<file path="src/rtl/wb_retire.sv">
// Writeback/retire stage: accepts NRET retire lanes per cycle, registers regfile
// writes with one cycle of latency, counts retired instructions, resolves
// same-group write conflicts and sequences the exit -> drain -> halt shutdown.
module wb_retire #(
  parameter int XLEN         = 64,
  parameter int NRET         = 2,
  parameter int DRAIN_CYCLES = 4,
  parameter int CNT_W        = 64
) (
  input  logic                 clk,
  input  logic                 rst,
  input  logic [NRET-1:0]      valid_i,
  input  logic [NRET-1:0]      wen_i,
  input  logic [NRET*5-1:0]    rd_i,
  input  logic [NRET*XLEN-1:0] wdata_i,
  input  logic [NRET*XLEN-1:0] pc_i,
  input  logic [NRET-1:0]      exit_i,
  input  logic [XLEN-1:0]      a0_i,
  output logic [NRET-1:0]      wen_o,
  output logic [NRET*5-1:0]    rd_o,
  output logic [NRET*XLEN-1:0] wdata_o,
  output logic [CNT_W-1:0]     instret_o,
  output logic                 halt_o,
  output logic [XLEN-1:0]      exit_code_o,
  output logic [XLEN-1:0]      exit_pc_o,
  output logic                 good_trap_o
);

  typedef enum logic [1:0] {
    ST_RUN   = 2'd0,
    ST_DRAIN = 2'd1,
    ST_HALT  = 2'd2
  } state_t;

  // Drain counter starts at DRAIN_CYCLES-1 so that HALT is reached after exactly
  // DRAIN_CYCLES cycles spent in DRAIN.
  localparam logic [31:0] DRAIN_LOAD = (DRAIN_CYCLES > 0) ? 32'(DRAIN_CYCLES - 1) : 32'd0;

  state_t            state_r;
  logic [31:0]       drain_cnt_r;

  logic              any_exit_s;
  logic [2:0]        exit_idx_s;
  logic [NRET-1:0]   acc_s;
  logic [NRET-1:0]   qual_s;
  logic [NRET-1:0]   wen_s;
  logic [XLEN-1:0]   code_s;
  logic [XLEN-1:0]   pc_s;

  // Number of set bits in a lane mask, widened to the counter width.
  function automatic logic [CNT_W-1:0] popcount(input logic [NRET-1:0] v);
    logic [CNT_W-1:0] c;
    c = {CNT_W{1'b0}};
    for (int k = 0; k < NRET; k++) begin
      c = c + {{(CNT_W-1){1'b0}}, v[k]};
    end
    return c;
  endfunction

  // Locate the oldest valid exit lane; scanning young-to-old lets the oldest win.
  always_comb begin
    any_exit_s = 1'b0;
    exit_idx_s = 3'd0;
    for (int k = NRET - 1; k >= 0; k--) begin
      if (valid_i[k] && exit_i[k]) begin
        any_exit_s = 1'b1;
        exit_idx_s = 3'(k);
      end else begin
        exit_idx_s = exit_idx_s;
      end
    end
  end

  // Lanes younger than the exit are killed; surviving writes to x0 are dropped.
  always_comb begin
    acc_s  = {NRET{1'b0}};
    qual_s = {NRET{1'b0}};
    for (int k = 0; k < NRET; k++) begin
      acc_s[k]  = valid_i[k] && (!any_exit_s || (3'(k) <= exit_idx_s));
      qual_s[k] = acc_s[k] && wen_i[k] && (rd_i[5*k +: 5] != 5'd0);
    end
  end

  // Same-group WAW: an older lane loses its write if any younger lane targets the same rd.
  always_comb begin
    wen_s = qual_s;
    for (int j = 0; j < NRET; j++) begin
      for (int k = j + 1; k < NRET; k++) begin
        if (qual_s[k] && (rd_i[5*k +: 5] == rd_i[5*j +: 5])) begin
          wen_s[j] = 1'b0;
        end else begin
          wen_s[j] = wen_s[j];
        end
      end
    end
  end

  // Exit code is the youngest surviving write to a0 in the group, else the incoming a0.
  always_comb begin
    code_s = a0_i;
    pc_s   = {XLEN{1'b0}};
    for (int k = 0; k < NRET; k++) begin
      if (qual_s[k] && (rd_i[5*k +: 5] == 5'd10)) begin
        code_s = wdata_i[XLEN*k +: XLEN];
      end else begin
        code_s = code_s;
      end
      if (3'(k) == exit_idx_s) begin
        pc_s = pc_i[XLEN*k +: XLEN];
      end else begin
        pc_s = pc_s;
      end
    end
  end

  // Retire FSM with registered writeback, instret counter and sticky exit status.
  always_ff @(posedge clk or posedge rst) begin
    if (rst) begin
      state_r     <= ST_RUN;
      drain_cnt_r <= 32'd0;
      wen_o       <= {NRET{1'b0}};
      rd_o        <= {(NRET*5){1'b0}};
      wdata_o     <= {(NRET*XLEN){1'b0}};
      instret_o   <= {CNT_W{1'b0}};
      halt_o      <= 1'b0;
      exit_code_o <= {XLEN{1'b0}};
      exit_pc_o   <= {XLEN{1'b0}};
      good_trap_o <= 1'b0;
    end else begin
      case (state_r)
        ST_RUN: begin
          wen_o     <= wen_s;
          rd_o      <= rd_i;
          wdata_o   <= wdata_i;
          instret_o <= instret_o + popcount(acc_s);
          if (any_exit_s) begin
            exit_pc_o   <= pc_s;
            exit_code_o <= code_s;
            if (DRAIN_CYCLES == 0) begin
              state_r     <= ST_HALT;
              halt_o      <= 1'b1;
              good_trap_o <= (code_s == {XLEN{1'b0}});
            end else begin
              state_r     <= ST_DRAIN;
              drain_cnt_r <= DRAIN_LOAD;
            end
          end else begin
            state_r <= ST_RUN;
          end
        end
        ST_DRAIN: begin
          wen_o <= {NRET{1'b0}};
          if (drain_cnt_r == 32'd0) begin
            state_r     <= ST_HALT;
            halt_o      <= 1'b1;
            good_trap_o <= (exit_code_o == {XLEN{1'b0}});
          end else begin
            drain_cnt_r <= drain_cnt_r - 32'd1;
          end
        end
        ST_HALT: begin
          wen_o <= {NRET{1'b0}};
        end
        default: begin
          state_r <= ST_RUN;
          wen_o   <= {NRET{1'b0}};
        end
      endcase
    end
  end

endmodule
</file>
<file path="config.mk">
export PLATFORM = asap7
export DESIGN_NAME = wb_retire
export DESIGN_NICKNAME = d
export VERILOG_FILES = /design/src/rtl/wb_retire.sv
export SDC_FILE = /design/constraint.sdc
export NUM_CORES = 1
export LEC_CHECK = 0
export BUFFER_PORTS_ARGS = -buffer_cell BUFx4_ASAP7_75t_R
export CAP_MARGIN = 20
export CORE_MARGIN = 1
export CORE_UTILIZATION = 45
export CORNER = BC
export CTS_CLUSTER_DIAMETER = 25
export DETAILED_ROUTE_END_ITERATION = 8
export GPL_TIMING_DRIVEN = 0
export PLACE_DENSITY = 0.82
export SETUP_SLACK_MARGIN = 10.0
export SLEW_MARGIN = 20
export SYNTH_ARGS = -nofsm -noshare
export SYNTH_HDL_FRONTEND = slang
export SYNTH_SLANG_ARGS = --single-unit
</file>
<file path="constraint.sdc">
# times in ps, capacitances in fF
create_clock -name clk -period 980 [get_ports clk]
set_input_delay 0 -clock clk [delete_from_list [all_inputs] [get_ports clk]]
set_output_delay 0 -clock clk [all_outputs]
set_load 2 [all_outputs]
</file>
==> results of run 1 <==
## final timing paths
| kind | startpoint | endpoint | slack [ps] | cells past startpoint |
|---|---|---|---|---|
| worst min register to register | drain_cnt_r[14]$_DFFE_PP0P_ | drain_cnt_r[14]$_DFFE_PP0P_ | 40 | 1 |
| max in group asynchronous | rst | exit_pc_o[18]$_DFFE_PP0P_ | 773 | 12 |
| min in group asynchronous | rst | wdata_o[45]$_DFFE_PP0P_ | 12 | 8 |
| worst max-delay path | instret_o[0]$_DFFE_PP0P_ | instret_o[48]$_DFFE_PP0P_ | 692 | 8 |
| worst max register to register | instret_o[0]$_DFFE_PP0P_ | instret_o[48]$_DFFE_PP0P_ | 692 | 8 |
| worst min-delay path | a0_i[26] | exit_code_o[26]$_DFFE_PP0P_ | 1 | 6 |
## state kept, by name, summed over array words and instances, names as in the netlist
name	flops
exit_pc_o	64
drain_cnt_r	32
wdata_o	128
instret_o	64
rd_o	10
exit_code_o	64
state_r	2
wen_o	2
halt_o	1
good_trap_o	1
## synthesized netlist by cell type (all sizes together)
| cell type | count | area (sq um) |
|---|---|---|
| XNOR2 | 65 | 10.53 |
| FA | 1 | 0.2041 |
| OA21 | 140 | 14.29 |
| AO22 | 1 | 0.1312 |
| OAI22 | 17 | 2.479 |
| AO222 | 2 | 0.3499 |
| NOR3 | 2 | 0.3208 |
| AOI211 | 2 | 0.3499 |
| AO21 | 200 | 17.50 |
| TIEHI | 1 | 0.04374 |
| NAND3 | 8 | 1.283 |
| AND5 | 15 | 1.750 |
| NAND2 | 23 | 2.070 |
| AOI21 | 4 | 0.4666 |
| OAI21 | 6 | 0.6998 |
| OR5 | 28 | 3.281 |
| OR3 | 41 | 3.630 |
| BUF | 124 | 9.200 |
| XOR2 | 1 | 0.1604 |
| AO221 | 4 | 0.5832 |
| AND4 | 26 | 2.654 |
| OR4 | 35 | 3.572 |
| OR2 | 276 | 24.14 |
| OA211 | 147 | 17.15 |
| DFFASRHQN | 368 | 139.5 |
| AND3 | 92 | 8.048 |
| AND2 | 14 | 1.225 |
| INV | 357 | 15.62 |
| NOR2 | 10 | 0.8748 |
## where the power goes
part           total (mW)  switching [mW]  internal (mW)  leakage (nW)
clock network       0.426           0.220          0.207          7.62
registers            1.02           0.131          0.885          43.0
logic                1.79           0.801          0.987           220
total                3.23            1.15           2.08           271
## layer usage
metal  track usage (%)  wire (microns)
M3               34.95            6066
M7              0.3509              17
M4               8.244            2371
M2               33.54            3062
M6              0.1612              36
M5               8.187            1157
## area by class of cell
cell class                      count  area, sq um
Fill cell                        2047        167.6
Timing Repair Buffer             1646        141.8
Sequential cell                   368        139.5
Multi-Input combinational cell   1160        117.7
Tie cell                          368        16.10
Inverter                          357        15.64
Buffer                            124        9.200
Clock buffer                       26        6.969
Tap cell                          184        5.365
Clock inverter                     10        1.181
## placed cells by master, fill, tap and decap left out, drive strengths merged
cell | Yosys | final
BUF | 124 | 1796
DFFASRHQN | 368 | 368
TIEHI | 1 | 368
INV | 357 | 366
OR2 | 276 | 276
AO21 | 200 | 200
OA211 | 147 | 147
OA21 | 140 | 140
AND3 | 92 | 92
XNOR2 | 65 | 65
OR3 | 41 | 41
OR4 | 35 | 35
OR5 | 28 | 28
AND4 | 26 | 26
NAND2 | 23 | 23
OAI22 | 17 | 17
AND5 | 15 | 15
AND2 | 14 | 14
NOR2 | 10 | 10
NAND3 | 8 | 8
OAI21 | 6 | 6
AOI21 | 4 | 4
AO221 | 4 | 4
AOI211 | 2 | 2
NOR3 | 2 | 2
AO222 | 2 | 2
XOR2 | 1 | 1
AO22 | 1 | 1
FA | 1 | 1
CKINVDC | 0 | 1
## cells by family (layout without fill, tap and decap cells)
logic type	Yosys count	count (layout)	synth area share (%)
compound gates	523	523	19.14
xor+xnor	66	66	3.789
fa+ha+maj	1	1	0.07236
buf+inv	481	2163	8.797
flops	368	368	49.45
other cells	1	368	0.01551
simple gates	570	570	18.74
## worst register-to-register path: stages, from the launching register on
cell	delay, ps
DFFASRHQNx1	40
INVx1	17
FAx1	36
OR4x1	39
BUFx6f	17
OR5x2	51
BUFx6f	22
OR5x1	37
XNOR2x1	11
## repair_timing
action	4_1_cts	5_1_grt
setup buffers	0	0
hold buffers	656	310
endpoints found under the hold margin	514	109
resized for setup	0	0
## stage by stage
| step | power [mW] | utilization (%) | worst slack, ps | area (sq um) | std cells |
|---|---|---|---|---|---|
| floorplan | 1.843 | - | 274.6 | 298.1 | 2377 |
| global placement | 2.421 | 59.90 | 34.68 | 372.0 | 3232 |
| detailed placement | 2.415 | 60.37 | 694.1 | 374.9 | 3241 |
| CTS | 3.051 | 69.38 | 700.8 | 430.9 | 3933 |
| global route | 3.282 | 73.02 | 689.4 | 453.5 | 4243 |
| finish | 3.230 | 73.02 | 692.2 | 453.5 | 4243 |
==> metrics, run 1 <==
Die Area ~730 sq um; status complete, no violations; max-slew violation count 0; largest net degree at the start of global routing 50; warnings from Yosys 1; initial DRC count 873; Tmin final ~290 ps; Fin. Hold Viols 0; Leakage 271.0 nW; fin nets between 4,000 and 5,000; Critical Path End Type flop; final wirelength approximately 13,000 microns; first-pass GRT wire length 15,710 microns; Sink Count approximately 370; H-tree Lvls 1; flop and latch count out of synthesis about 370; drt drc 0; clk root buf BUFx8; Worst-path clk slew 17 ps; PD cells between 7000 and 8000 nW/um^2; initial core utilization about 45%; Die H between 20 and 30 microns; Post-DRT Antenna Nets 0; crit path DAT 344 ps; CP Max Fanout 10; Via-to-Cell Ratio ~7.5; post-synthesis sequential area ratio about half; GP Congestion 0.6739; # port buffers roughly 670; Yosys cell types 35; worst skew pair latency 73 ps; drt pass-1 iters 7; TritonCTS Buffers 21; Synth Instances between 2,000 and 2,500; Final Cycle Share roughly 30%; Max Buffers Root-to-Sink 3; Setup Skew just over 10 ps; Rows slightly above 90; Required @ worst endpoint just over 1000 ps; Worst Tran Pin Value around 110 ps; routed vias around 32,000; Startpoint Class flop; final setup TNS 0 ps; core region area between 600 and 700 sq um; Syn Area/Cell about 0.14 sq um; Worst Hold Class in2reg; crit path cell chain INVx1 -> FAx1 -> OR4x1 -> BUFx6f -> OR5x2 -> BUFx6f -> OR5x1 -> XNOR2x1; CTS tree done; CP Buf/Inv Count 3; CP delay by family, top simple AND/OR/NAND/NOR gates; io pins roughly 670; slowest stage cell, crit path OR5x2; relative slew slack around 66%; critical path class reg2reg; grt ovf 0; hold_ws ~1.0 ps; Post-DP HPWL around 7600 microns; Total GRT Usage approximately 17%; Area growth syn-to-layout 60.76%; Peak Freq roughly 3500 MHz; RSZ-0062 raised after global routing no; share of post-route cells with drive strength above 1 60.31%; vias in the first global route between 20,000 and 30,000; Die Span X 27.04 microns; Synth Cell Area 282.1 sq um; maximum vdd drop between 2000 and 3000 uV; Diodes inserted 0; # setup viols final 0; max cap viols 0; slowest cell delay on critical path slightly below 50 ps; Crit path top cell by count BUFx6f; routed length per instance between 2 and 3 microns
(Power assumes the default switching activity.)
==> inputs of run 2 (changes only) <==
==> constraint.sdc (replaced) <==
# times in ps, capacitances in fF
create_clock -name clk -period 282 [get_ports clk]
set_input_delay 0 -clock clk [delete_from_list [all_inputs] [get_ports clk]]
set_output_delay 0 -clock clk [all_outputs]
set_load 2 [all_outputs]
==> run 2 against run 1 <==
  * Clock skew increased by 1.5 ps
  * Via count down 0.74%
  * Global-route usage decreased by 0.52 points
  * Routed wire length decreased by 2.6%
  * Die area is the same
  * Flip-flop and latch count did not move
  * Sequential share of layout area is 0.095 points lower
  * Combinational power increased to 3.4 times the previous value
  * Final cell count is 0.45% higher
  * Setup slack got worse by 680 ps
  * Clock power increased to 3.7 times the previous value
  * Largest power group unchanged
==> metrics, run 2 (same netlist as run 1, synthesis figures left out) <==
status complete, no violations; GP Congestion slightly below 0.7; critical path class reg2reg; placed cell area ~370 sq um; routed length per instance 2.904 microns; max cap viols 0; share of post-route cells with drive strength above 1 60.59%; Worst Hold Class in2reg; most common cell after layout, fill and taps aside BUFx2; CP delay by family, top simple AND/OR/NAND/NOR gates; Place WS -3.798 ps; Area growth syn-to-layout 61.25%; Die Span X 27.04 microns; grt ovf 0; Die H 27.04 microns; Post-DRT Antenna Nets 0; total power 11.26 mW; Worst R2R Start instret_o[1]$_DFFE_PP0P_; Worst-path clk slew ~17 ps; Worst Tran Pin Value about 250 ps; Max Buffers Root-to-Sink 3; Post-DP HPWL around 7400 microns; final worst setup slack 8.365 ps; clk root buf BUFx8; routed vias roughly 32,000; Peak Freq between 3000 and 4000 MHz; max-slew violation count 0; RSZ-0062 raised after global routing yes; Total GRT Usage between 15 and 20%; Setup Skew roughly 12 ps; Startpoint Class flop; CP Max Fanout 6; most flop-heavy register wdata_o; Critical Path End Type flop; max reg flops between 100 and 150; first-pass GRT wire length ~15,000 microns; Leakage about 270 nW; Via-to-Cell Ratio about 7.5; min-delay src a0_i[31]; commonest non-fill, non-tap cells in the layout BUFx2, BUFx4, DFFASRHQNx1, TIEHIx1, INVx1; Sink Count roughly 370; CP Buf/Inv Count 3; # port buffers 671; Fin. Hold Viols 0; CP startpoint instret_o[1]$_DFFE_PP0P_; core region area between 600 and 700 sq um; vias in the first global route roughly 26,000; crit path cell chain OR5x1 -> OR4x1 -> BUFx6f -> OR5x2 -> BUFx6f -> BUFx6f -> OR4x1 -> XNOR2x1; drt pass-1 iters 5; slowest cell delay on critical path 53 ps; worst skew pair latency between 70 and 80 ps; initial core utilization a little under half; Finished Cell Area roughly 450 sq um; H-tree Lvls 1; Required @ worst endpoint 337 ps; PD cells 24,760 nW/um^2; crit path DAT about 330 ps; Rows 92; relative slew slack between 20 and 25%; # setup viols final 0; Tmin final 273.6 ps; Diodes inserted 0; Crit path top cell by count BUFx6f; fin nets 4,402; io pins between 600 and 700; maximum vdd drop 9233 uV; Die Area roughly 730 sq um; FILL cells 2,079; largest net degree at the start of global routing around 110; CTS tree done; slowest stage cell, crit path DFFASRHQNx1; drt drc 0; initial DRC count 1,032; final wirelength about 12,000 microns; TritonCTS Buffers 21; Final Cycle Share 97.03%
-- run 2: cell types whose count changed in the layout (fill, tap and decap cells not counted), moves of 2 or more --
cell and delta:
OR4x2 +2, BUFx6f +3, BUFx3 +10, BUFx12 +4, BUFx16f -6, OR4x1 -2
INVx5 -2, BUFx2 +8
-- run 2: final cells by class --
cell class,instances,area [sq um],share of cell area [%]
Inverter,357,15.78,3.468
Clock buffer,29,7.829,1.721
Tie cell,368,16.10,3.539
Clock inverter,9,1.021,0.2244
Sequential cell,368,139.5,30.67
Timing Repair Buffer,1664,142.3,31.29
Tap cell,184,5.365,1.180
Buffer,123,9.142,2.010
Multi-Input combinational cell,1160,117.8,25.90
-- run 2: timing repair --
action | 4_1_cts | 5_1_grt
hold buffers | 659 | 318
setup buffers | 1 | 11
gates resized for setup | 2 | 7
hold endpoints to repair | 490 | 109
setup endpoints to repair | 9 | 23
gates cloned | 0 | 0
pin swaps | 4 | 12
-- run 2: layer usage --
layer | track usage (%) | wire length, microns | vias up | share of wire (%)
M1 | - | - | 10390 | -
M2 | 33.76 | 3037 | 16200 | 25
M3 | 34.28 | 5996 | 4307 | 48
M4 | 7.706 | 2311 | 823 | 19
M5 | 6.752 | 986 | 44 | 8.0
M6 | 0 | 34 | 10 | 0.27
M7 | 0 | 12 | - | 0.097
-- run 2: final timing paths --
path	end	slack, ps	cells past startpoint
max reg2reg	instret_o[57]$_DFFE_PP0P_	8	8
min reg2reg	drain_cnt_r[10]$_DFFE_PP0P_	40	1
min	exit_code_o[31]$_DFFE_PP0P_	0.7	6
max	instret_o[57]$_DFFE_PP0P_	8	8
min in group asynchronous	instret_o[18]$_DFFE_PP0P_	4	7
max in group asynchronous	wdata_o[11]$_DFFE_PP0P_	29	9
-- run 2: worst reg2reg max path: stages (launching register included) --
cell and delay, ps:
DFFASRHQNx1 53, OR5x1 36, OR4x1 30, BUFx6f 16, OR5x2 44, BUFx6f 18, BUFx6f 14, OR4x1 31
XNOR2x1 11
-- run 2: per-stage QoR --
stage	util, %	std cells	setup TNS, ps	hold slack [ps]
after floorplan	-	2377	0	-1.131
after global placement	59.90	3232	-11970	19.57
after detailed placement	60.09	3235	-5.072	15.71
after CTS	69.28	3933	0	-38.34
after global routing	73.24	4262	0	-0.2397
final	73.24	4262	0	0.7276
-- run 2: where the power goes --
part	switching [mW]	leakage (nW)	total [mW]	internal, mW
sequential	0.454	43.0	3.54	3.08
clock	0.753	8.36	1.56	0.803
combinational	2.74	222	6.17	3.43
total	3.95	273	11.3	7.32
